This design was run with modified .lib files in place of the original ASAP7 PDK's. Gate delays, capacitances and power were changed (see the excerpt below), so these are not the results of the original ASAP7. The PDK's .lef, .gds and wire RC files are unchanged.

==> src/rtl/uart_pkg.sv <==
// Shared constants and types for the parametrised UART receive path.
// Latency: n/a (declarations only).
// Backpressure: n/a.
package uart_pkg;

  // Parity mode encoding used by the PARITY parameter
  localparam int PAR_NONE = 0;
  localparam int PAR_ODD  = 1;
  localparam int PAR_EVEN = 2;

  // Receiver FSM states
  typedef enum logic [2:0] {
    ST_IDLE,
    ST_START,
    ST_DATA,
    ST_PARITY,
    ST_STOP
  } rx_state_t;

  // Bit-counter value at which a bit is sampled (middle of the bit)
  function automatic int sample_point(input int clk_div);
    return clk_div / 2;
  endfunction

endpackage

==> src/rtl/uart_rx_fifo_sync_fifo.sv <==
// Small synchronous first-word-fall-through FIFO; head word always on pop_dat.
// Latency: a push is visible on pop_dat / empty the following cycle.
// Backpressure: push is ignored when full unless a pop happens in the same cycle.
module sync_fifo #(
  parameter int WIDTH = 8,
  parameter int DEPTH = 4
) (
  input  logic             sys_clk,
  input  logic             sys_rst,
  input  logic             push,
  input  logic [WIDTH-1:0] push_dat,
  input  logic             pop,
  output logic [WIDTH-1:0] pop_dat,
  output logic             full,
  output logic             empty
);

  localparam int AW = $clog2(DEPTH);

  logic [WIDTH-1:0] mem [DEPTH];
  logic [AW-1:0]    wr_ptr;
  logic [AW-1:0]    rd_ptr;
  logic [AW:0]      count;
  logic             do_push;
  logic             do_pop;

  assign full    = (count == (AW+1)'(DEPTH));
  assign empty   = (count == '0);
  assign do_pop  = pop && !empty;
  // A pop frees the slot the same cycle, so push-while-full is fine then
  assign do_push = push && (!full || do_pop);
  // Head word is forced to zero while empty so the output is stable
  assign pop_dat = empty ? '0 : mem[rd_ptr];

  // Storage write; contents need no reset because empty masks the head
  always_ff @(posedge sys_clk) begin
    if (do_push) begin
      mem[wr_ptr] <= push_dat;
    end
  end

  // Pointer and occupancy tracking
  always_ff @(posedge sys_clk) begin
    if (sys_rst) begin
      wr_ptr <= '0;
      rd_ptr <= '0;
      count  <= '0;
    end else begin
      if (do_push) wr_ptr <= wr_ptr + 1'b1;
      if (do_pop)  rd_ptr <= rd_ptr + 1'b1;
      case ({do_push, do_pop})
        2'b10:   count <= count + 1'b1;
        2'b01:   count <= count - 1'b1;
        default: count <= count;
      endcase
    end
  end

endmodule

==> src/rtl/uart_rx_fifo.sv <==
// Parametrised UART receiver (sync, false-start reject, parity/frame check) into a FWFT FIFO.
// Latency: word on rx_data / error pulse one cycle after the final stop-bit sample.
// Backpressure: rx_valid/rx_ready drain; good words arriving while full are dropped with overflow.
module uart_rx_fifo
  import uart_pkg::*;
#(
  parameter int CLK_DIV    = 25,
  parameter int DATA_BITS  = 8,
  parameter int PARITY     = 0,
  parameter int STOP_BITS  = 1,
  parameter int FIFO_DEPTH = 4
) (
  input  logic                 sys_clk,
  input  logic                 sys_rst,
  input  logic                 uart_rxd,
  output logic [DATA_BITS-1:0] rx_data,
  output logic                 rx_valid,
  input  logic                 rx_ready,
  output logic                 parity_err,
  output logic                 frame_err,
  output logic                 overflow,
  output logic                 busy
);

  localparam int              HALF      = sample_point(CLK_DIV);
  localparam int              CW        = $clog2(CLK_DIV);
  localparam logic [CW-1:0]   CNT_MAX   = CW'(CLK_DIV - 1);
  localparam logic [CW-1:0]   CNT_SMP   = CW'(HALF);
  localparam logic [3:0]      DBIT_LAST = 4'(DATA_BITS - 1);
  localparam logic [3:0]      SBIT_LAST = 4'(STOP_BITS - 1);

  logic                 rxd_m, rxd_s, rxd_s_d;
  logic [1:0]           warm;
  logic                 start_edge;
  rx_state_t            state_q, state_d;
  logic [CW-1:0]        cnt;
  logic                 sample;
  logic [3:0]           bit_cnt;
  logic [DATA_BITS-1:0] shreg;
  logic                 par_q;
  logic                 stop_bad_q;
  logic                 shift_en, par_en, bit_inc, bit_clr, frame_done;
  logic                 stop_low, par_x, par_ok, good;
  logic                 fifo_full, fifo_empty, pop;

  // Two-flop synchroniser plus one delay stage for falling-edge detection
  always_ff @(posedge sys_clk) begin
    if (sys_rst) begin
      rxd_m   <= 1'b1;
      rxd_s   <= 1'b1;
      rxd_s_d <= 1'b1;
    end else begin
      rxd_m   <= uart_rxd;
      rxd_s   <= rxd_m;
      rxd_s_d <= rxd_s;
    end
  end

  // Hold off edge detection until the sync chain holds real line samples,
  // otherwise a line held low through reset would look like a start edge
  always_ff @(posedge sys_clk) begin
    if (sys_rst)           warm <= 2'd0;
    else if (warm != 2'd3) warm <= warm + 2'd1;
  end

  assign start_edge = (warm == 2'd3) && rxd_s_d && !rxd_s;
  assign sample     = (cnt == CNT_SMP);
  assign busy       = (state_q != ST_IDLE);

  // FSM state register
  always_ff @(posedge sys_clk) begin
    if (sys_rst) state_q <= ST_IDLE;
    else         state_q <= state_d;
  end

  // Bit-period counter; the edge-detect cycle counts as 0
  always_ff @(posedge sys_clk) begin
    if (sys_rst)                 cnt <= '0;
    else if (state_q == ST_IDLE) cnt <= start_edge ? CW'(1) : '0;
    else if (state_d == ST_IDLE) cnt <= '0;
    else if (cnt == CNT_MAX)     cnt <= '0;
    else                         cnt <= cnt + 1'b1;
  end

  // Next-state and datapath strobes
  always_comb begin
    state_d    = state_q;
    shift_en   = 1'b0;
    par_en     = 1'b0;
    bit_inc    = 1'b0;
    bit_clr    = 1'b0;
    frame_done = 1'b0;
    case (state_q)
      ST_IDLE: begin
        if (start_edge) begin
          state_d = ST_START;
          bit_clr = 1'b1;
        end
      end
      ST_START: begin
        if (sample) begin
          // Line back high mid start bit: glitch, not a frame
          state_d = rxd_s ? ST_IDLE : ST_DATA;
          bit_clr = 1'b1;
        end
      end
      ST_DATA: begin
        if (sample) begin
          shift_en = 1'b1;
          if (bit_cnt == DBIT_LAST) begin
            bit_clr = 1'b1;
            state_d = (PARITY != PAR_NONE) ? ST_PARITY : ST_STOP;
          end else begin
            bit_inc = 1'b1;
          end
        end
      end
      ST_PARITY: begin
        if (sample) begin
          par_en  = 1'b1;
          state_d = ST_STOP;
        end
      end
      ST_STOP: begin
        if (sample) begin
          // Leave mid stop bit so a back-to-back start edge is not missed
          if (bit_cnt == SBIT_LAST) begin
            frame_done = 1'b1;
            state_d    = ST_IDLE;
          end else begin
            bit_inc = 1'b1;
          end
        end
      end
      default: state_d = ST_IDLE;
    endcase
  end

  // Shift register, parity bit, stop-bit error accumulation and bit index
  always_ff @(posedge sys_clk) begin
    if (sys_rst) begin
      bit_cnt    <= '0;
      shreg      <= '0;
      par_q      <= 1'b0;
      stop_bad_q <= 1'b0;
    end else begin
      if (bit_clr)      bit_cnt <= '0;
      else if (bit_inc) bit_cnt <= bit_cnt + 4'd1;
      if (shift_en) begin
        if (DATA_BITS > 1) shreg <= {rxd_s, shreg[DATA_BITS-1:1]};
        else               shreg <= rxd_s;
      end
      if (par_en) par_q <= rxd_s;
      if (state_q == ST_IDLE)                         stop_bad_q <= 1'b0;
      else if (state_q == ST_STOP && sample && !rxd_s) stop_bad_q <= 1'b1;
    end
  end

  // Frame verdict, decided in the final stop-sample cycle
  always_comb begin
    stop_low = stop_bad_q || !rxd_s;
    par_x    = (^shreg) ^ par_q;
    if (PARITY == PAR_ODD)       par_ok = par_x;
    else if (PARITY == PAR_EVEN) par_ok = !par_x;
    else                         par_ok = 1'b1;
    good = frame_done && !stop_low && par_ok;
  end

  // Registered one-cycle status pulses; frame error masks parity error
  always_ff @(posedge sys_clk) begin
    if (sys_rst) begin
      parity_err <= 1'b0;
      frame_err  <= 1'b0;
      overflow   <= 1'b0;
    end else begin
      frame_err  <= frame_done && stop_low;
      parity_err <= frame_done && !stop_low && !par_ok;
      overflow   <= good && fifo_full && !pop;
    end
  end

  assign rx_valid = !fifo_empty;
  assign pop      = rx_valid && rx_ready;

  sync_fifo #(
    .WIDTH (DATA_BITS),
    .DEPTH (FIFO_DEPTH)
  ) u_fifo (
    .sys_clk  (sys_clk),
    .sys_rst  (sys_rst),
    .push     (good),
    .push_dat (shreg),
    .pop      (pop),
    .pop_dat  (rx_data),
    .full     (fifo_full),
    .empty    (fifo_empty)
  );

endmodule

==> config.mk <==
export PLATFORM = asap7
export DESIGN_NAME = uart_rx_fifo
export DESIGN_NICKNAME = d
export VERILOG_FILES = /design/src/rtl/uart_pkg.sv /design/src/rtl/uart_rx_fifo_sync_fifo.sv /design/src/rtl/uart_rx_fifo.sv
export SDC_FILE = /design/constraint.sdc
export NUM_CORES = 1
export LEC_CHECK = 0
export BC_NLDM_LIB_FILES = /design/modified/asap7sc7p5t_AO_RVT_FF_nldm_211120.lib /design/modified/asap7sc7p5t_INVBUF_RVT_FF_nldm_220122.lib /design/modified/asap7sc7p5t_OA_RVT_FF_nldm_211120.lib /design/modified/asap7sc7p5t_SIMPLE_RVT_FF_nldm_211120.lib /design/modified/asap7sc7p5t_SEQ_RVT_FF_nldm_220123.lib
export BUFFER_PORTS_ARGS = -buffer_cell BUFx2_ASAP7_75t_R
export CAP_MARGIN = 10
export CORE_MARGIN = 1
export CORE_UTILIZATION = 41
export CORNER = BC
export DETAILED_ROUTE_END_ITERATION = 10
export GPL_ROUTABILITY_DRIVEN = 0
export PLACE_DENSITY = 0.62
export SLEW_MARGIN = 20
export SYNTH_ARGS = -nofsm -noshare
export SYNTH_HDL_FRONTEND = slang
export SYNTH_HIERARCHICAL = 1
export SYNTH_MINIMUM_KEEP_SIZE = 0
export SYNTH_SLANG_ARGS = --single-unit
export TNS_END_PERCENT = 1
==> constraint.sdc <==
# times in ps, capacitances in fF
create_clock -name sys_clk -period 560 [get_ports sys_clk]
set_clock_uncertainty 20 [all_clocks]
set_input_delay 168 -clock sys_clk [delete_from_list [all_inputs] [get_ports sys_clk]]
set_output_delay 168 -clock sys_clk [all_outputs]
set_load 0.5 [all_outputs]
==> asap7_excerpts/config.mk <==
# Excerpt of asap7/config.mk
# A value set with ?= is a default, which the design's own settings replace.
export DONT_USE_CELLS          = *x1p*_ASAP7* *xp*_ASAP7*
export DONT_USE_CELLS          += SDF* ICG*
export IO_PLACER_H             ?= M4
export IO_PLACER_V             ?= M5
export PLACE_DENSITY ?= 0.60
export MIN_ROUTING_LAYER       ?= M2
export MIN_CLK_ROUTING_LAYER   ?= M4
export MAX_ROUTING_LAYER       ?= M7
==> asap7_excerpts/tech.lef <==
# Excerpt of asap7/lef/asap7_tech_1x_201209.lef
LAYER M2
  TYPE ROUTING ;
  DIRECTION HORIZONTAL ;
  WIDTH 0.018 ;
  PITCH 0.045 0.036 ;
END M2
LAYER M3
  TYPE ROUTING ;
  DIRECTION VERTICAL ;
  PITCH 0.036 ;
  WIDTH 0.018 ;
END M3
LAYER M4
  TYPE ROUTING ;
  DIRECTION HORIZONTAL ;
  PITCH 0.048 ;
  WIDTH 0.024 ;
END M4
LAYER M5
  TYPE ROUTING ;
  DIRECTION VERTICAL ;
  PITCH 0.048 ;
  WIDTH 0.024 ;
END M5
LAYER M6
  TYPE ROUTING ;
  DIRECTION HORIZONTAL ;
  PITCH 0.064 ;
  WIDTH 0.032 ;
END M6
LAYER M7
  TYPE ROUTING ;
  DIRECTION VERTICAL ;
  PITCH 0.064 ;
  WIDTH 0.032 ;
  TYPE ROUTING ;
  DIRECTION VERTICAL ;
END M7
# Excerpt of asap7/lef/asap7sc7p5t_28_R_1x_220121a.lef
SITE asap7sc7p5t
  CLASS CORE ;
  SIZE 0.054 BY 0.270 ;
END asap7sc7p5t
==> asap7_excerpts/setRC.tcl <==
# Excerpt of asap7/setRC.tcl
# Resistance in kohm and capacitance in fF, per um of wire. Final timing uses extracted values instead.
set_layer_rc -layer M2 -resistance 4.62311E-02 -capacitance 1.84542E-01
set_layer_rc -layer M3 -resistance 3.63251E-02 -capacitance 1.53955E-01
set_layer_rc -layer M4 -resistance 2.03083E-02 -capacitance 1.89434E-01
set_layer_rc -layer M5 -resistance 1.93005E-02 -capacitance 1.71593E-01
set_layer_rc -layer M6 -resistance 1.18619E-02 -capacitance 1.76146E-01
set_layer_rc -layer M7 -resistance 1.25311E-02 -capacitance 1.47030E-01
set_wire_rc -signal -resistance 3.23151E-02 -capacitance 1.73323E-01
set_wire_rc -clock -resistance 5.13971E-02 -capacitance 1.44549E-01
==> asap7_excerpts/modified/cells.lib <==
/* modified .lib: these are not the original PDK's values */
/* Excerpt of the modified library that the flow read. It holds, for a selection of cell families,
   the type with the most instances after synthesis of run 1. It also covers part of the worst setup
   path after synthesis of run 1. Delay tables are given for some arcs of that path, cut to the rows
   and columns near its slews and loads. Where several tables fit an arc's edges, the slowest sets
   its delay; tables that set no delay on this path are left out. Further tables are examples, with
   their first few index points only. Units and nominal conditions, the same in each file, are given
   once. Everything else is left out. */
/* /design/modified/asap7sc7p5t_AO_RVT_FF_nldm_211120.lib (modified) */
library (asap7sc7p5t_AO_RVT_FF_nldm_211120) {
  delay_model : table_lookup;
  capacitive_load_unit (1,ff);
  leakage_power_unit : "1pW";
  time_unit : "1ps";
  voltage_unit : "1V";
  nom_voltage : 0.77;
  lu_table_template (delay_template_7x7_x1) {
    variable_1 : input_net_transition;
    variable_2 : total_output_net_capacitance;
  }
  cell (AO21x1_ASAP7_75t_R) {
    area : 0.08748;
    leakage_power () {
      value : 86.1159;
    }
    pin (Y) {
      direction : output;
      function : "(A1 * A2) + (B)";
      timing () {
        related_pin : "B";
        timing_sense : positive_unate;
        timing_type : combinational;
        when : "(!A1 * A2)";
        cell_fall (delay_template_7x7_x1) {
          index_1 ("20, 40");
          index_2 ("0.72, 1.44");
          values ( \
            "20.5539, 23.0471", \
            "24.1984, 26.7869" \
          );
        }
      }
    }
    pin (A1) {
      direction : input;
      capacitance : 0.73781;
    }
    pin (A2) {
      direction : input;
      capacitance : 0.754666;
    }
    pin (B) {
      direction : input;
      capacitance : 0.755011;
    }
  }
}
/* /design/modified/asap7sc7p5t_INVBUF_RVT_FF_nldm_220122.lib (modified) */
library (asap7sc7p5t_INVBUF_RVT_FF_nldm_211120) {
  lu_table_template (delay_template_7x7_x1) {
    variable_1 : input_net_transition;
    variable_2 : total_output_net_capacitance;
  }
  cell (BUFx2_ASAP7_75t_R) {
    area : 0.0729;
    leakage_power () {
      value : 61.7548;
    }
    pin (Y) {
      direction : output;
      function : "A";
    }
    pin (A) {
      direction : input;
      capacitance : 0.698221;
    }
  }
  cell (BUFx3_ASAP7_75t_R) {
    area : 0.08748;
    pin (Y) {
      direction : output;
      function : "A";
      timing () {
        related_pin : "A";
        timing_sense : positive_unate;
        timing_type : combinational;
        cell_fall (delay_template_7x7_x1) {
          index_1 ("5, 10");
          index_2 ("2.88, 5.76, 11.52");
          values ( \
            "20.4028, 24.4231, 31.5237", \
            "22.7932, 26.8034, 33.9068" \
          );
        }
      }
    }
    pin (A) {
      direction : input;
      capacitance : 0.839151;
    }
  }
  cell (INVx1_ASAP7_75t_R) {
    area : 0.04374;
    leakage_power () {
      value : 22.179;
    }
    pin (Y) {
      direction : output;
      function : "!A";
      timing () {
        related_pin : "A";
        timing_sense : negative_unate;
        timing_type : combinational;
        cell_fall (delay_template_7x7_x1) {
          index_1 ("20, 40, 80");
          index_2 ("0.72, 1.44");
          values ( \
            "8.40878, 11.481", \
            "10.5667, 14.7089", \
            "13.1149, 18.6732" \
          );
        }
      }
    }
    pin (A) {
      direction : input;
      capacitance : 0.724739;
    }
  }
}
/* /design/modified/asap7sc7p5t_OA_RVT_FF_nldm_211120.lib (modified) */
library (asap7sc7p5t_OA_RVT_FF_nldm_211120) {
  lu_table_template (delay_template_7x7_x1) {
    variable_1 : input_net_transition;
    variable_2 : total_output_net_capacitance;
  }
  power_lut_template (power_template_7x7_x1) {
    variable_1 : input_transition_time;
    variable_2 : total_output_net_capacitance;
  }
  cell (OA21x2_ASAP7_75t_R) {
    area : 0.10206;
    leakage_power () {
      value : 91.1626;
    }
    pin (Y) {
      direction : output;
      function : "(A1 * B) + (A2 * B)";
      timing () {
        related_pin : "B";
        timing_sense : positive_unate;
        timing_type : combinational;
        when : "(A1 * !A2)";
        cell_rise (delay_template_7x7_x1) {
          index_1 ("10, 20, 40");
          index_2 ("1.44, 2.88, 5.76");
          values ( \
            "32.7349, 37.6041, 45.968", \
            "36.1594, 41.0216, 49.3922", \
            "41.4718, 46.4609, 54.9562" \
          );
        }
      }
      internal_power () {
        related_pin : "B";
        when : "(!A1 * A2)";
        rise_power (power_template_7x7_x1) {
          index_1 ("5, 10");
          index_2 ("1.44, 2.88, 5.76");
          values ( \
            "0.207834, 0.217452, 0.22817", \
            "0.202186, 0.211166, 0.222454" \
          );
        }
      }
    }
    pin (A1) {
      direction : input;
      capacitance : 0.537971;
    }
    pin (A2) {
      direction : input;
      capacitance : 0.564186;
    }
    pin (B) {
      direction : input;
      capacitance : 0.553599;
    }
  }
}
/* /design/modified/asap7sc7p5t_SIMPLE_RVT_FF_nldm_211120.lib (modified) */
library (asap7sc7p5t_SIMPLE_RVT_FF_nldm_250407) {
  lu_table_template (delay_template_7x7) {
    variable_1 : input_net_transition;
    variable_2 : total_output_net_capacitance;
  }
  power_lut_template (power_template_7x7) {
    variable_1 : input_transition_time;
    variable_2 : total_output_net_capacitance;
  }
  cell (AND2x2_ASAP7_75t_R) {
    area : 0.08748;
    pin (Y) {
      direction : output;
      function : "(A * B)";
      timing () {
        related_pin : "B";
        timing_sense : positive_unate;
        timing_type : combinational;
        cell_rise (delay_template_7x7) {
          index_1 ("10, 20");
          index_2 ("1.44, 2.88, 5.76");
          values ( \
            "30.5741, 35.3501, 43.6233", \
            "35.6673, 40.4408, 48.7531" \
          );
        }
      }
    }
    pin (A) {
      direction : input;
      capacitance : 0.605114;
    }
    pin (B) {
      direction : input;
      capacitance : 0.617402;
    }
  }
  cell (AND3x1_ASAP7_75t_R) {
    area : 0.08748;
    cell_leakage_power : 46.4273;
    leakage_power () {
      value : 46.4273;
    }
    pin (Y) {
      direction : output;
      function : "(A * B * C)";
    }
    pin (A) {
      direction : input;
      capacitance : 0.699055;
    }
    pin (B) {
      direction : input;
      capacitance : 0.655318;
    }
    pin (C) {
      direction : input;
      capacitance : 0.690596;
    }
  }
  cell (NAND2x1_ASAP7_75t_R) {
    area : 0.08748;
    cell_leakage_power : 64.2601;
    leakage_power () {
      value : 64.2601;
    }
    pin (Y) {
      direction : output;
      function : "(!A) + (!B)";
      internal_power () {
        related_pin : "B";
        rise_power (power_template_7x7) {
          index_1 ("5, 10");
          index_2 ("0.72, 1.44, 2.88");
          values ( \
            "0.191654, 0.20954, 0.225905", \
            "0.1748, 0.190318, 0.208367" \
          );
        }
      }
    }
    pin (A) {
      direction : input;
      capacitance : 1.18688;
    }
    pin (B) {
      direction : input;
      capacitance : 1.1886;
    }
  }
  cell (NAND3x1_ASAP7_75t_R) {
    area : 0.16038;
    pin (Y) {
      direction : output;
      function : "(!A) + (!B) + (!C)";
      timing () {
        related_pin : "C";
        timing_sense : negative_unate;
        timing_type : combinational;
        cell_fall (delay_template_7x7) {
          index_1 ("10, 20, 40, 80");
          index_2 ("0.72, 1.44");
          values ( \
            "13.4043, 16.095", \
            "15.1169, 18.0349", \
            "17.0799, 20.4723", \
            "18.2047, 22.6633" \
          );
        }
      }
    }
    pin (A) {
      direction : input;
      capacitance : 1.56275;
    }
    pin (B) {
      direction : input;
      capacitance : 1.52016;
    }
    pin (C) {
      direction : input;
      capacitance : 1.46675;
    }
  }
  cell (NOR2x1_ASAP7_75t_R) {
    area : 0.08748;
    cell_leakage_power : 35.3221;
    leakage_power () {
      value : 35.3221;
    }
    pin (Y) {
      direction : output;
      function : "(!A * !B)";
      timing () {
        related_pin : "A";
        timing_sense : negative_unate;
        timing_type : combinational;
        cell_rise (delay_template_7x7) {
          index_1 ("5, 10, 20");
          index_2 ("0.72, 1.44, 2.88");
          values ( \
            "8.58054, 10.9695, 15.642", \
            "10.1218, 12.587, 17.2829", \
            "12.1074, 15.0466, 20.2645" \
          );
        }
      }
    }
    pin (A) {
      direction : input;
      capacitance : 1.41627;
    }
    pin (B) {
      direction : input;
      capacitance : 1.43545;
    }
  }
  cell (OR3x1_ASAP7_75t_R) {
    area : 0.08748;
    cell_leakage_power : 91.7364;
    leakage_power () {
      value : 91.7364;
    }
    pin (Y) {
      direction : output;
      function : "(A) + (B) + (C)";
    }
    pin (A) {
      direction : input;
      capacitance : 0.594862;
    }
    pin (B) {
      direction : input;
      capacitance : 0.558;
    }
    pin (C) {
      direction : input;
      capacitance : 0.588104;
    }
  }
  cell (OR4x1_ASAP7_75t_R) {
    area : 0.10206;
    pin (Y) {
      direction : output;
      function : "(A) + (B) + (C) + (D)";
      timing () {
        related_pin : "D";
        timing_sense : positive_unate;
        timing_type : combinational;
        cell_fall (delay_template_7x7) {
          index_1 ("10, 20");
          index_2 ("0.72, 1.44");
          values ( \
            "37.5695, 41.6816", \
            "39.7234, 43.8468" \
          );
        }
      }
    }
    pin (A) {
      direction : input;
      capacitance : 0.597806;
    }
    pin (B) {
      direction : input;
      capacitance : 0.558417;
    }
    pin (C) {
      direction : input;
      capacitance : 0.557224;
    }
    pin (D) {
      direction : input;
      capacitance : 0.573703;
    }
  }
  cell (TIELOx1_ASAP7_75t_R) {
    area : 0.04374;
    cell_leakage_power : 1.36621;
    leakage_power () {
      value : 1.36621;
    }
    pin (L) {
      direction : output;
      function : "0";
    }
  }
  cell (XOR2x2_ASAP7_75t_R) {
    area : 0.16038;
    cell_leakage_power : 154.566;
    leakage_power () {
      value : 154.566;
    }
    pin (Y) {
      direction : output;
      function : "(A * !B) + (!A * B)";
      timing () {
        related_pin : "A";
        timing_sense : non_unate;
        timing_type : combinational;
        cell_rise (delay_template_7x7) {
          index_1 ("5, 10, 20");
          index_2 ("1.44, 2.88");
          values ( \
            "31.6857, 35.2319", \
            "33.6984, 37.2503", \
            "37.1988, 40.7537" \
          );
        }
      }
    }
    pin (A) {
      direction : input;
      capacitance : 1.18503;
    }
    pin (B) {
      direction : input;
      capacitance : 1.28727;
    }
  }
}
/* /design/modified/asap7sc7p5t_SEQ_RVT_FF_nldm_220123.lib (modified) */
library (asap7sc7p5t_SEQ_RVT_FF_nldm_220123) {
  lu_table_template (delay_template_7x7) {
    variable_1 : input_net_transition;
    variable_2 : total_output_net_capacitance;
  }
  power_lut_template (passive_power_template_7x1) {
    variable_1 : input_transition_time;
  }
  cell (DFFHQNx1_ASAP7_75t_R) {
    area : 0.2916;
    leakage_power () {
      value : 100.968;
    }
    pin (QN) {
      direction : output;
      function : "IQN";
      timing () {
        related_pin : "CLK";
        timing_sense : non_unate;
        timing_type : rising_edge;
        cell_rise (delay_template_7x7) {
          index_1 ("5, 10");
          index_2 ("2.88, 5.76");
          values ( \
            "88.4684, 107.431", \
            "91.6702, 110.675" \
          );
        }
      }
    }
    pin (CLK) {
      direction : input;
      capacitance : 0.605532;
      internal_power () {
        when : "(!D * !QN)";
        fall_power (passive_power_template_7x1) {
          index_1 ("5, 10");
          values ( \
            "0.722639, 0.716806" \
          );
        }
      }
    }
    pin (D) {
      direction : input;
      capacitance : 0.720766;
    }
    ff (IQN,IQNN) {
      clocked_on : "CLK";
      next_state : "!D";
    }
  }
}
The following results are with the modified .lib, not the original.
Use of the excerpt's cells after synthesis of run 1 --
Cells by type:
- DFFHQNx1 | number 69, area 20.120 µm²
- NAND2x1 | number 59, area 5.161 µm²
- INVx1 | number 56, area 2.449 µm²
- OA21x2 | number 36, area 3.674 µm²
- AND3x1 | number 20, area 1.750 µm²
- BUFx2 | number 17, area 1.239 µm²
- AO21x1 | number 13, area 1.137 µm²
- OR3x1 | number 9, area 0.787 µm²
- AND2x2 | number 8, area 0.700 µm²
- XOR2x2 | number 5, area 0.802 µm²
- OR4x1 | number 5, area 0.510 µm²
- NOR2x1 | number 5, area 0.437 µm²
- BUFx3 | number 4, area 0.350 µm²
- NAND3x1 | number 1, area 0.160 µm²
- TIELOx1 | number 1, area 0.044 µm²
- types not in the excerpt (26) | number 73, area 9.156 µm²
- all cells | number 381, area 48.478 µm²

Slew, load and delay along the worst setup path after synthesis of run 1 --
OpenSTA, ideal clock, no wires.
Start of the path: path type flip-flop to flip-flop, clock arrival at the launching flip-flop 0.0 ps
Arcs:
- DFFHQNx1 | timing arc CLK -> QN, transitions rise -> rise, slew at the input 0.0 ps, fanout 6, load capacitance 5.31 fF, cell delay 101.3 ps, arrival at the output 101.3 ps
- AND4x1 | timing arc D -> Y, transitions rise -> rise, slew at the input 82.2 ps, fanout 3, load capacitance 3.33 fF, cell delay 69.1 ps, arrival at the output 170.4 ps
- INVx1 | timing arc A -> Y, transitions rise -> fall, slew at the input 50.5 ps, fanout 1, load capacitance 0.57 fF, cell delay 10.3 ps, arrival at the output 180.7 ps
- OR4x1 | timing arc D -> Y, transitions fall -> fall, slew at the input 13.9 ps, fanout 2, load capacitance 1.31 fF, cell delay 41.8 ps, arrival at the output 222.5 ps
- INVx1 | timing arc A -> Y, transitions fall -> rise, slew at the input 20.1 ps, fanout 2, load capacitance 1.17 fF, cell delay 11.9 ps, arrival at the output 234.4 ps
- AND2x2 | timing arc B -> Y, transitions rise -> rise, slew at the input 14.2 ps, fanout 1, load capacitance 0.84 fF, cell delay 30.7 ps, arrival at the output 265.1 ps
- BUFx3 | timing arc A -> Y, transitions rise -> rise, slew at the input 13.2 ps, fanout 9, load capacitance 9.22 fF, cell delay 32.1 ps, arrival at the output 297.2 ps
- NAND3x1 | timing arc C -> Y, transitions rise -> fall, slew at the input 31.8 ps, fanout 1, load capacitance 0.76 fF, cell delay 16.4 ps, arrival at the output 313.6 ps
- AO21x1 | timing arc B -> Y, transitions fall -> fall, slew at the input 31.4 ps, fanout 1, load capacitance 0.84 fF, cell delay 23.1 ps, arrival at the output 336.7 ps
- BUFx3 | timing arc A -> Y, transitions fall -> fall, slew at the input 9.7 ps, fanout 7, load capacitance 8.45 fF, cell delay 30.0 ps, arrival at the output 366.7 ps
- BUFx4f | timing arc A -> Y, transitions fall -> fall, slew at the input 25.2 ps, fanout 10, load capacitance 6.89 fF, cell delay 32.1 ps, arrival at the output 398.8 ps
- NAND2x1 | timing arc B -> Y, transitions fall -> rise, slew at the input 18.3 ps, fanout 1, load capacitance 0.55 fF, cell delay 15.9 ps, arrival at the output 414.7 ps
- OA21x2 | timing arc B -> Y, transitions rise -> rise, slew at the input 29.6 ps, fanout 1, load capacitance 0.72 fF, cell delay 36.3 ps, arrival at the output 451.0 ps
At the end point: arrival time 451.0 ps, data required time 510.1 ps, slack 59.1 ps

The following results are with the modified .lib, not the original.
==> results of run 1 <==
report_power, final:
group	internal (mW)	switching (mW)	leakage [nW]
Clock	0.0929	0.0700	1.08
Combinational	0.00170	0.00280	19.4
Sequential	0.183	0.000898	7.62
Total	0.278	0.0737	28.1
through the flow:
stage | total power [mW] | instances | utilization [%] | worst slack (ps)
after floorplan | 0.195 | 381 | - | 59.1
after global placement | 0.196 | 455 | 44.1 | 21.7
after detailed placement | 0.196 | 455 | 44.1 | 13.7
after CTS | 0.354 | 469 | 45.7 | 7.32
after global routing | 0.360 | 469 | 45.8 | 4.92
final | 0.352 | 469 | 45.8 | 19.0
kinds of logic (layout without fill, tap and decap cells):
group | after synthesis | after routing | synth area share, %
and+or+nand+nor | 131 | 131 | 25.5
xor gates and xnor gates | 6 | 6 | 1.98
other | 1 | 1 | 0.0902
DFF | 69 | 69 | 41.5
AOI/OAI and AO/OA | 91 | 91 | 20.9
buffers and inverters | 83 | 93 | 10.0
worst max-delay path by stage:
stage,startpoint,to,slack [ps],depth (start not counted)
after floorplan,bit_cnt[0],u_fifo/mem[0][5],59,12
after global placement,u_fifo/count[0],u_fifo/mem[1][1],22,10
after detailed placement,u_fifo/count[0],u_fifo/mem[1][1],14,10
after CTS,register,rx_data[7],7,5
after global routing,u_fifo/count[1],rx_data[7],5,4
final,u_fifo/count[1],rx_data[7],19,4
per-layer routing:
layer | wire length [um] | vias to the layer above | part of all wire [%] | global-route usage [%]
M1 | - | 1268 | - | -
M2 | 319 | 1620 | 43 | 13.2
M3 | 358 | 98 | 48 | 11.3
M4 | 47 | 20 | 6.3 | 2.42
M5 | 16 | 0 | 2.2 | 1.85
M6 | 0 | 0 | 0 | 0
M7 | 0 | - | 0 | 0
registers in the layout (all words and copies together) (netlist names), 2 cells and up, named ones only:
name,cells
warm,2
cnt,5
u_fifo/mem,32
u_fifo/wr_ptr,2
u_fifo/count,3
bit_cnt,4
state_q,3
u_fifo/rd_ptr,2
shreg,8
cells in the final DEF (no fill, tap or decap), types with 4 or more instances in the layout:
master     n
BUFx8      4
OA211x2   25
AOI21x1    5
NOR2x1     5
BUFx2     15
OR4x1      5
BUFx4      9
AND4x1     4
OR2x2      7
DFFHQNx1  67
INVx1     55
OA21x2    36
AND3x1    20
AO21x1    13
XOR2x2     5
OAI21x1    4
OR3x1      9
BUFx3      5
NAND2x1   58
AND2x2     8
layout make-up:
class                           count  area, um^2  share of cell area [%]
Clock buffer                       14        1.85                    3.55
Inverter                           58        2.61                    5.01
Multi-Input combinational cell    228        23.5                    45.1
Sequential cell                    69        20.1                    38.7
Tap cell                           78        2.27                    4.36
Tie cell                            1      0.0437                  0.0839
Timing Repair Buffer               21        1.68                    3.22
worst max-delay path: stages, from the launching register on:
cell	delay (ps)
DFFHQNx1	101
AND2x4	61
NAND2x2	44
OA21x2	47
BUFx2	22
timing repair:
action                     4_1_cts  5_1_grt
gates cloned                     0        0
resized for setup                2        4
hold buffers                     0        0
setup endpoints to repair        8       16
pin swaps                        0        0
==> impl_metrics.json, run 1 <==
{
  "tightest_slew_ps": 180,
  "final_max_slew_viol_count": 0,
  "synth_seq_area_share_pct": 41.5,
  "ys_ff_latch": 69,
  "synthCells": 381,
  "netlist.area_leader.share_pct": 41.5,
  "antenna_cells": 0,
  "drc": 0,
  "cts_buffers": 9,
  "area_growth_pct": 7.52,
  "cts_tree": "built",
  "fin_tns_setup_ps": 0,
  "syn_nets": 385,
  "placed_area_um2": 50.1,
  "nNetsFinal": 392,
  "grt_pass1_wl_um": 1250,
  "synth_area_leaders": "DFFHQNx1, NAND2x1, OA21x2",
  "clock.fmax_ghz": 1.85,
  "cts_setup_buffers": 0,
  "hold_violations": 0,
  "clk_pin_slew_ps": 25,
  "async_flop_share_pct": 0,
  "grt_pass1_vias": 2768,
  "period_minus_slack_ps": 541,
  "powerDensity_nw_per_um2": 6750,
  "core_area_um2": 114,
  "hold_depth": 1,
  "drive_gt1_share_pct": 34.8,
  "synth.most_common_cell": "DFFHQNx1",
  "via_count": 3006,
  "ys.flop_type": "DFFHQNx1",
  "rrSetupSlack_ps": 34,
  "std_cell_rows": 39,
  "io_buffers": 15,
  "yosysUniqueCellTypes": 41,
  "die_w_um": 12.9,
  "crit_path_end_kind": "output port",
  "reg2reg_to": "u_fifo/mem[1][5]",
  "critPathMaxFanout": 9,
  "max_cap_violations": 0,
  "via_per_inst": 6.41,
  "holdCritPathClass": "reg2reg",
  "clock_latency_ps": 74,
  "htree_num_levels": 3,
  "drtAntennaViolNets": 0,
  "cts_root_buf": "BUFx4",
  "cp.required_ps": 372,
  "cts_num_sinks": 69,
  "postRouteWirelength_um": 741,
  "synth_area_per_cell_um2": 0.127,
  "grt_overflow_total": 0,
  "min_from": "rxd_m",
  "period_share_pct": 96.6,
  "worstRegToRegCells": 10,
  "track_usage_pct": 5.86,
  "rsz0062_at_grt": "false",
  "critical_path_class": "reg2out",
  "wl_per_cell_um": 1.58,
  "grt_max_degree": 33,
  "synth_top_area_cell": "DFFHQNx1",
  "regToRegStartpoint": "u_fifo/count[0]",
  "power.leakage_nw": 28.1,
  "drtPass1Iterations": 4,
  "die_h_um": 12.9,
  "synth_common_cells": "DFFHQNx1, NAND2x1, INVx1, OA21x2, OA211x2",
  "dieArea_um2": 166,
  "drtIter0Drc": 81,
  "stdcell_area_um2": 52.1,
  "crit_path_start_kind": "register",
  "start_util_pct": 42.6,
  "status": "finished, final reports clean",
  "ir_drop_mv": 2.98,
  "fill_cells": 593,
  "io-pin-count": 17,
  "cp.arrival_ps": 353,
  "cts_buffer_depth": 2,
  "relSlewSlack_pct": 43.7,
  "whs_ps": 46.4,
  "ys_warn_count": 33,
  "setup_viol": 0,
  "dpl.hpwl_um": 524,
  "synthesis.area_um2": 48.5,
  "hold_path_end": "rxd_s"
}
Power figures use the tool's default switching activity.
==> run 2, diff against run 1 <==
==> constraint.sdc (replaced) <==
# times in ps, capacitances in fF
create_clock -name sys_clk -period 560 [get_ports sys_clk]
set_clock_uncertainty 20 [all_clocks]
set_input_delay 28 -clock sys_clk [delete_from_list [all_inputs] [get_ports sys_clk]]
set_output_delay 28 -clock sys_clk [all_outputs]
set_load 0.5 [all_outputs]
The following results are with the modified .lib, not the original.
==> impl_metrics.json, run 2 (synthesis gave the netlist of run 1 again) <==
{
  "setup_viol": 0,
  "nNetsFinal": 401,
  "io-pin-count": 17,
  "max_stage_delay_ps": 103,
  "power.leakage_nw": 28.2,
  "slowest_stage": "DFFHQNx1",
  "io_buffers": 15,
  "start_util_pct": 42.6,
  "cp_top_family": "simple AND/OR/NAND/NOR gates",
  "period_minus_slack_ps": 527,
  "postRouteWirelength_um": 763,
  "clock.fmax_ghz": 1.90,
  "path_cells": "AND2x4 > NAND2x2 > INVx4 > INVx1 > NAND2x1 > INVx1 > NOR2x1 > AOI211x1 > NAND2x2 > AO21x1",
  "placed_area_um2": 50.0,
  "period_share_pct": 94.1,
  "worst_slack_ps": 33.0,
  "rsz0062_at_grt": "false",
  "critical_path_class": "reg2reg",
  "mostFrequentLayoutCell": "DFFHQNx1",
  "powerDensity_nw_per_um2": 6660,
  "die_w_um": 12.9,
  "dieArea_um2": 166,
  "power.total_uw": 352,
  "whs_ps": 8.43,
  "critPathBufInv": 3,
  "ir_drop_mv": 3.26,
  "status": "finished, final reports clean",
  "cts_root_buf": "BUFx4",
  "relSlewSlack_pct": 32.0,
  "cts_buffer_depth": 2,
  "drtIter0Drc": 46,
  "drtAntennaViolNets": 0,
  "dp_slack_ps": 14.4,
  "cp.required_ps": 599,
  "cp.arrival_ps": 566,
  "wl_per_cell_um": 1.59,
  "fin_tns_setup_ps": 0,
  "track_usage_pct": 6.01,
  "critPathMaxFanout": 11,
  "grt_overflow_total": 0,
  "cts_buffers": 9,
  "stdcell_area_um2": 52.9,
  "drtPass1Iterations": 3,
  "htree_num_levels": 3,
  "area_growth_pct": 9.08,
  "clk_pin_slew_ps": 29,
  "tightest_slew_ps": 218,
  "fill_cells": 598,
  "hold_violations": 0,
  "multi_input_area_um2": 23.5,
  "crit_path_end_kind": "register",
  "via_count": 3040,
  "final_cell_mix": "DFFHQNx1, NAND2x1, INVx1",
  "drive_gt1_share_pct": 35.9,
  "largest_register_ffs": 32,
  "cts_num_sinks": 69,
  "grt_pass1_wl_um": 1280,
  "holdCritPathClass": "in2reg",
  "drc": 0,
  "largestRegisters": "u_fifo/mem: 32 flops, shreg: 8 flops, cnt: 5 flops",
  "crit_path_start_kind": "register",
  "die_h_um": 12.9,
  "regMostFlops": "u_fifo/mem",
  "antenna_cells": 0,
  "via_per_inst": 6.35,
  "grt_pass1_vias": 2827,
  "final_max_slew_viol_count": 0,
  "dpl.hpwl_um": 523,
  "grt_max_degree": 33,
  "cts_tree": "built",
  "core_area_um2": 114,
  "ff_latch_area_um2": 20.1,
  "clock_latency_ps": 76,
  "max_cap_violations": 0,
  "std_cell_rows": 39
}
-- run 2: changes by cell type in the layout (fill, tap and decap cells not counted) --
cell / previous run / this run
BUFx8: 4 / 0
INVx2: 2 / 1
BUFx16f: 0 / 1
DFFHQNx2: 2 / 1
CKINVDCx5p33: 0 / 1
BUFx6f: 1 / 0
INVx4: 1 / 4
DFFHQNx1: 67 / 68
BUFx2: 15 / 25
INVx1: 55 / 56
-- run 2: cell type report --
cell class	count	share of cell area [%]
clock inverters	4	1.10
multi-input cells	228	44.5
clock buffers	11	2.78
inverters	58	4.91
flip-flops and latches	69	38.1
tie cells	1	0.0827
repair buffers	30	4.27
well taps	78	4.30
-- run 2: worst paths after layout --
kind                      endpoint       startpoint  slack, ps  cells after the start
hold reg to reg              rxd_s            rxd_m         50                      1
hold / removal    u_fifo/wr_ptr[1]          sys_rst          8                      5
setup / recovery  u_fifo/mem[1][6]  u_fifo/count[0]         33                     10
setup reg to reg  u_fifo/mem[1][6]  u_fifo/count[0]         33                     10
-- run 2: where the power goes --
group | internal, mW | switching, mW
clock | 0.0796 | 0.0820
combinational | 0.00306 | 0.00332
sequential | 0.183 | 0.000893
total | 0.266 | 0.0863
-- run 2: through the flow --
step | util (%) | std cells
after global placement | 44.0 | 454
after detailed placement | 44.0 | 454
after CTS | 46.4 | 479
final | 46.5 | 479
after floorplan | - | 381
after global routing | 46.5 | 479
-- run 2: metal layers --
metal	wire length, um	vias to the layer above	track usage, %
M2	343	1611	13.5
M4	40	24	1.96
M6	0	0	0
M5	23	0	2.50
M7	0	-	0
M1	-	1287	-
M3	355	118	11.6
-- run 2: what timing repair did --
action | in CTS | in global routing
gates resized for setup | 0 | 1
hold buffers | 10 | 0
setup endpoints to repair | 0 | 8
setup buffers | 0 | 0
endpoints found under the hold margin | 19 | 0
-- run 2: worst reg2reg max path, stage by stage (launching register included) --
cell and delay [ps]:
DFFHQNx1 103, AND2x4 54, NAND2x2 36, INVx4 14, INVx1 12, NAND2x1 25, INVx1 29, NOR2x1 38
AOI211x1 73, NAND2x2 79, AO21x1 28
==> run 3, diff against run 2 <==
- BUFFER_PORTS_ARGS: -buffer_cell BUFx2_ASAP7_75t_R -> unset
- DONT_BUFFER_PORTS: unset -> 1
- PLACE_DENSITY: 0.62 -> 0.61
- SYNTH_HIERARCHICAL: 1 -> unset
- SYNTH_MINIMUM_KEEP_SIZE: 0 -> unset
The following results are with the modified .lib, not the original.
==> impl_metrics.json, run 3 <==
{
  "status": "finished, final reports clean",
  "worst_slack_ps": 90.0,
  "drtPass1Iterations": 2,
  "seqPwrFrac_pct": 49.5,
  "ys_ff_latch": 69,
  "rsz0062_at_grt": "false",
  "whs_ps": 11.7,
  "grt_pass1_wl_um": 1260,
  "dpl.hpwl_um": 509,
  "critPathBufInv": 1,
  "synth_seq_area_share_pct": 41.8,
  "synth.most_common_cell": "DFFHQNx1",
  "syn_nets": 376,
  "start_util_pct": 42.4,
  "synth_common_cells": "DFFHQNx1, NAND2x1, INVx1, OA21x2, OA211x2",
  "synthesis.area_um2": 48.2,
  "wl_m2_um": 335,
  "cts_root_buf": "BUFx4",
  "max_stage_delay_ps": 107,
  "clock.fmax_ghz": 2.13,
  "die_h_um": 12.8,
  "yosysUniqueCellTypes": 37,
  "cts_num_sinks": 69,
  "clkPwrFrac_pct": 40.3,
  "cts_tree": "built",
  "drc": 0,
  "grt_overflow_total": 0,
  "async_flop_share_pct": 0,
  "power.total_uw": 388,
  "max_cap_violations": 0,
  "period_share_pct": 83.9,
  "slowest_stage": "DFFHQNx1",
  "area_growth_pct": 5.18,
  "dp_slack_ps": 100,
  "p_comb_share_pct": 10.3,
  "regMostFlops": "u_fifo.mem",
  "cp.arrival_ps": 502,
  "nNetsFinal": 374,
  "clk_pin_slew_ps": 26,
  "io-pin-count": 17,
  "cts_buffers": 9,
  "synth_area_per_cell_um2": 0.129,
  "crit_path_start_kind": "register",
  "p_int_uw": 297,
  "power.leakage_nw": 27.1,
  "core_area_um2": 114,
  "tightest_slew_ps": 222,
  "fin_tns_setup_ps": 0,
  "final_max_slew_viol_count": 0,
  "ys_warn_count": 1,
  "rrSetupSlack_ps": 90,
  "switching_share_pct": 23.6,
  "wl_m4_um": 42,
  "via_per_inst": 6.51,
  "crit_path_end_kind": "register",
  "path_cells": "AND4x2 > INVx2 > OR5x1 > OR3x2 > AND2x2 > AOI21x1",
  "powerDensity_nw_per_um2": 7660,
  "period_minus_slack_ps": 470,
  "final_cell_mix": "DFFHQNx1, NAND2x1, INVx1",
  "synthCells": 372,
  "std_cell_rows": 39,
  "track_usage_pct": 5.92,
  "drtAntennaViolNets": 0,
  "cp.required_ps": 592,
  "ir_drop_mv": 2.24,
  "relSlewSlack_pct": 30.5,
  "dieArea_um2": 165,
  "largestRegisters": "u_fifo.mem: 32 flops, shreg: 8 flops, cnt: 5 flops",
  "setup_viol": 0,
  "io_buffers": 0,
  "cp_top_family": "simple AND/OR/NAND/NOR gates",
  "cts_resized": 0,
  "largest_register_ffs": 32,
  "cts_buffer_depth": 2,
  "mostFrequentLayoutCell": "DFFHQNx1",
  "holdCritPathClass": "in2reg",
  "critical_path_class": "reg2reg",
  "postRouteWirelength_um": 761,
  "via_count": 2951,
  "grt_max_degree": 33,
  "htree_num_levels": 3,
  "m3_length_um": 366,
  "clock_latency_ps": 74,
  "hold_violations": 0,
  "grt_pass1_vias": 2723,
  "drive_gt1_share_pct": 35.7,
  "netlist.area_leader.share_pct": 41.8,
  "ys.flop_type": "DFFHQNx1",
  "die_w_um": 12.8,
  "synth_top_area_cell": "DFFHQNx1",
  "wl_per_cell_um": 1.68,
  "antenna_cells": 0,
  "power_switching_uw": 91.7,
  "critPathMaxFanout": 16,
  "synth_area_leaders": "DFFHQNx1, NAND2x1, OA21x2",
  "drtIter0Drc": 80
}
## run 3: cell types whose count changed in the layout (fill, tap and decap cells not counted), sizes merged, moves of 3 or more
cell / before / now
OA21: 36 / 33
AOI21: 5 / 14
AND3: 20 / 17
OR4: 7 / 4
AND2: 10 / 22
INV: 61 / 50
OR3: 11 / 8
OR5: 0 / 4
AO21: 13 / 4
BUF: 41 / 30
## run 3: cells by family (layout without fill, tap and decap cells)
group	after synthesis	count (layout)	synth area share (%)
XOR/XNOR	7	7	2.33
AND/OR/NAND/NOR	136	136	26.7
flip-flops	69	69	41.8
other	1	1	0.0908
AO/OA/AOI/OAI	82	82	19.1
buffers and inverters	77	80	10.0
## run 3: per-stage QoR
step / util, % / std cells / cell area (um^2)
4_1_cts: 44.6 / 453 / 50.7
5_1_grt: 44.6 / 453 / 50.7
6_report: 44.6 / 453 / 50.7
3_5_place_dp: 42.1 / 424 / 47.9
3_3_place_gp: 42.1 / 424 / 47.9
2_1_floorplan: - / 372 / 48.2
## run 3: final timing paths
check / cells after the start / startpoint / end
max: 6 / bit_cnt[0] / u_fifo.mem[3][7]
min reg2reg: 1 / rxd_m / rxd_s
max reg2reg: 6 / bit_cnt[0] / u_fifo.mem[3][7]
min: 6 / sys_rst / warm[1]
## run 3: layout make-up
cell class              count  area [um^2]
fillers                   555         63.1
multi-input cells         225         23.2
flip-flops and latches     69         20.1
well taps                  78         2.27
inverters                  50         2.20
clock buffers              16         1.79
repair buffers             14         1.04
tie cells                   1       0.0437
## run 3: what timing repair did
item	CTS	global route
setup buffers	0	0
hold endpoints to repair	16	0
hold buffers	13	0
## run 3: worst register-to-register path: stages (launching register included)
cell and delay, ps:
DFFHQNx1 107, AND4x2 75, INVx2 13, OR5x1 83, OR3x2 80, AND2x2 58
AOI21x1 13
## run 3: layer usage
layer / part of all wire (%) / track usage (%)
M2: 44 / 13.7
M3: 48 / 11.3
M4: 5.5 / 2.06
M5: 2.1 / 1.93
M6: 0 / 0
M7: 0 / 0
## run 3: power by group through the flow
stage / combinational (mW) / sequential, mW / clock (mW)
6_report: 0.0398 / 0.192 / 0.156
5_1_grt: 0.0425 / 0.193 / 0.163
4_1_cts: 0.0407 / 0.192 / 0.158
3_5_place_dp: 0.0381 / 0.200 / 0
3_3_place_gp: 0.0379 / 0.200 / 0
2_1_floorplan: 0.0345 / 0.199 / 0
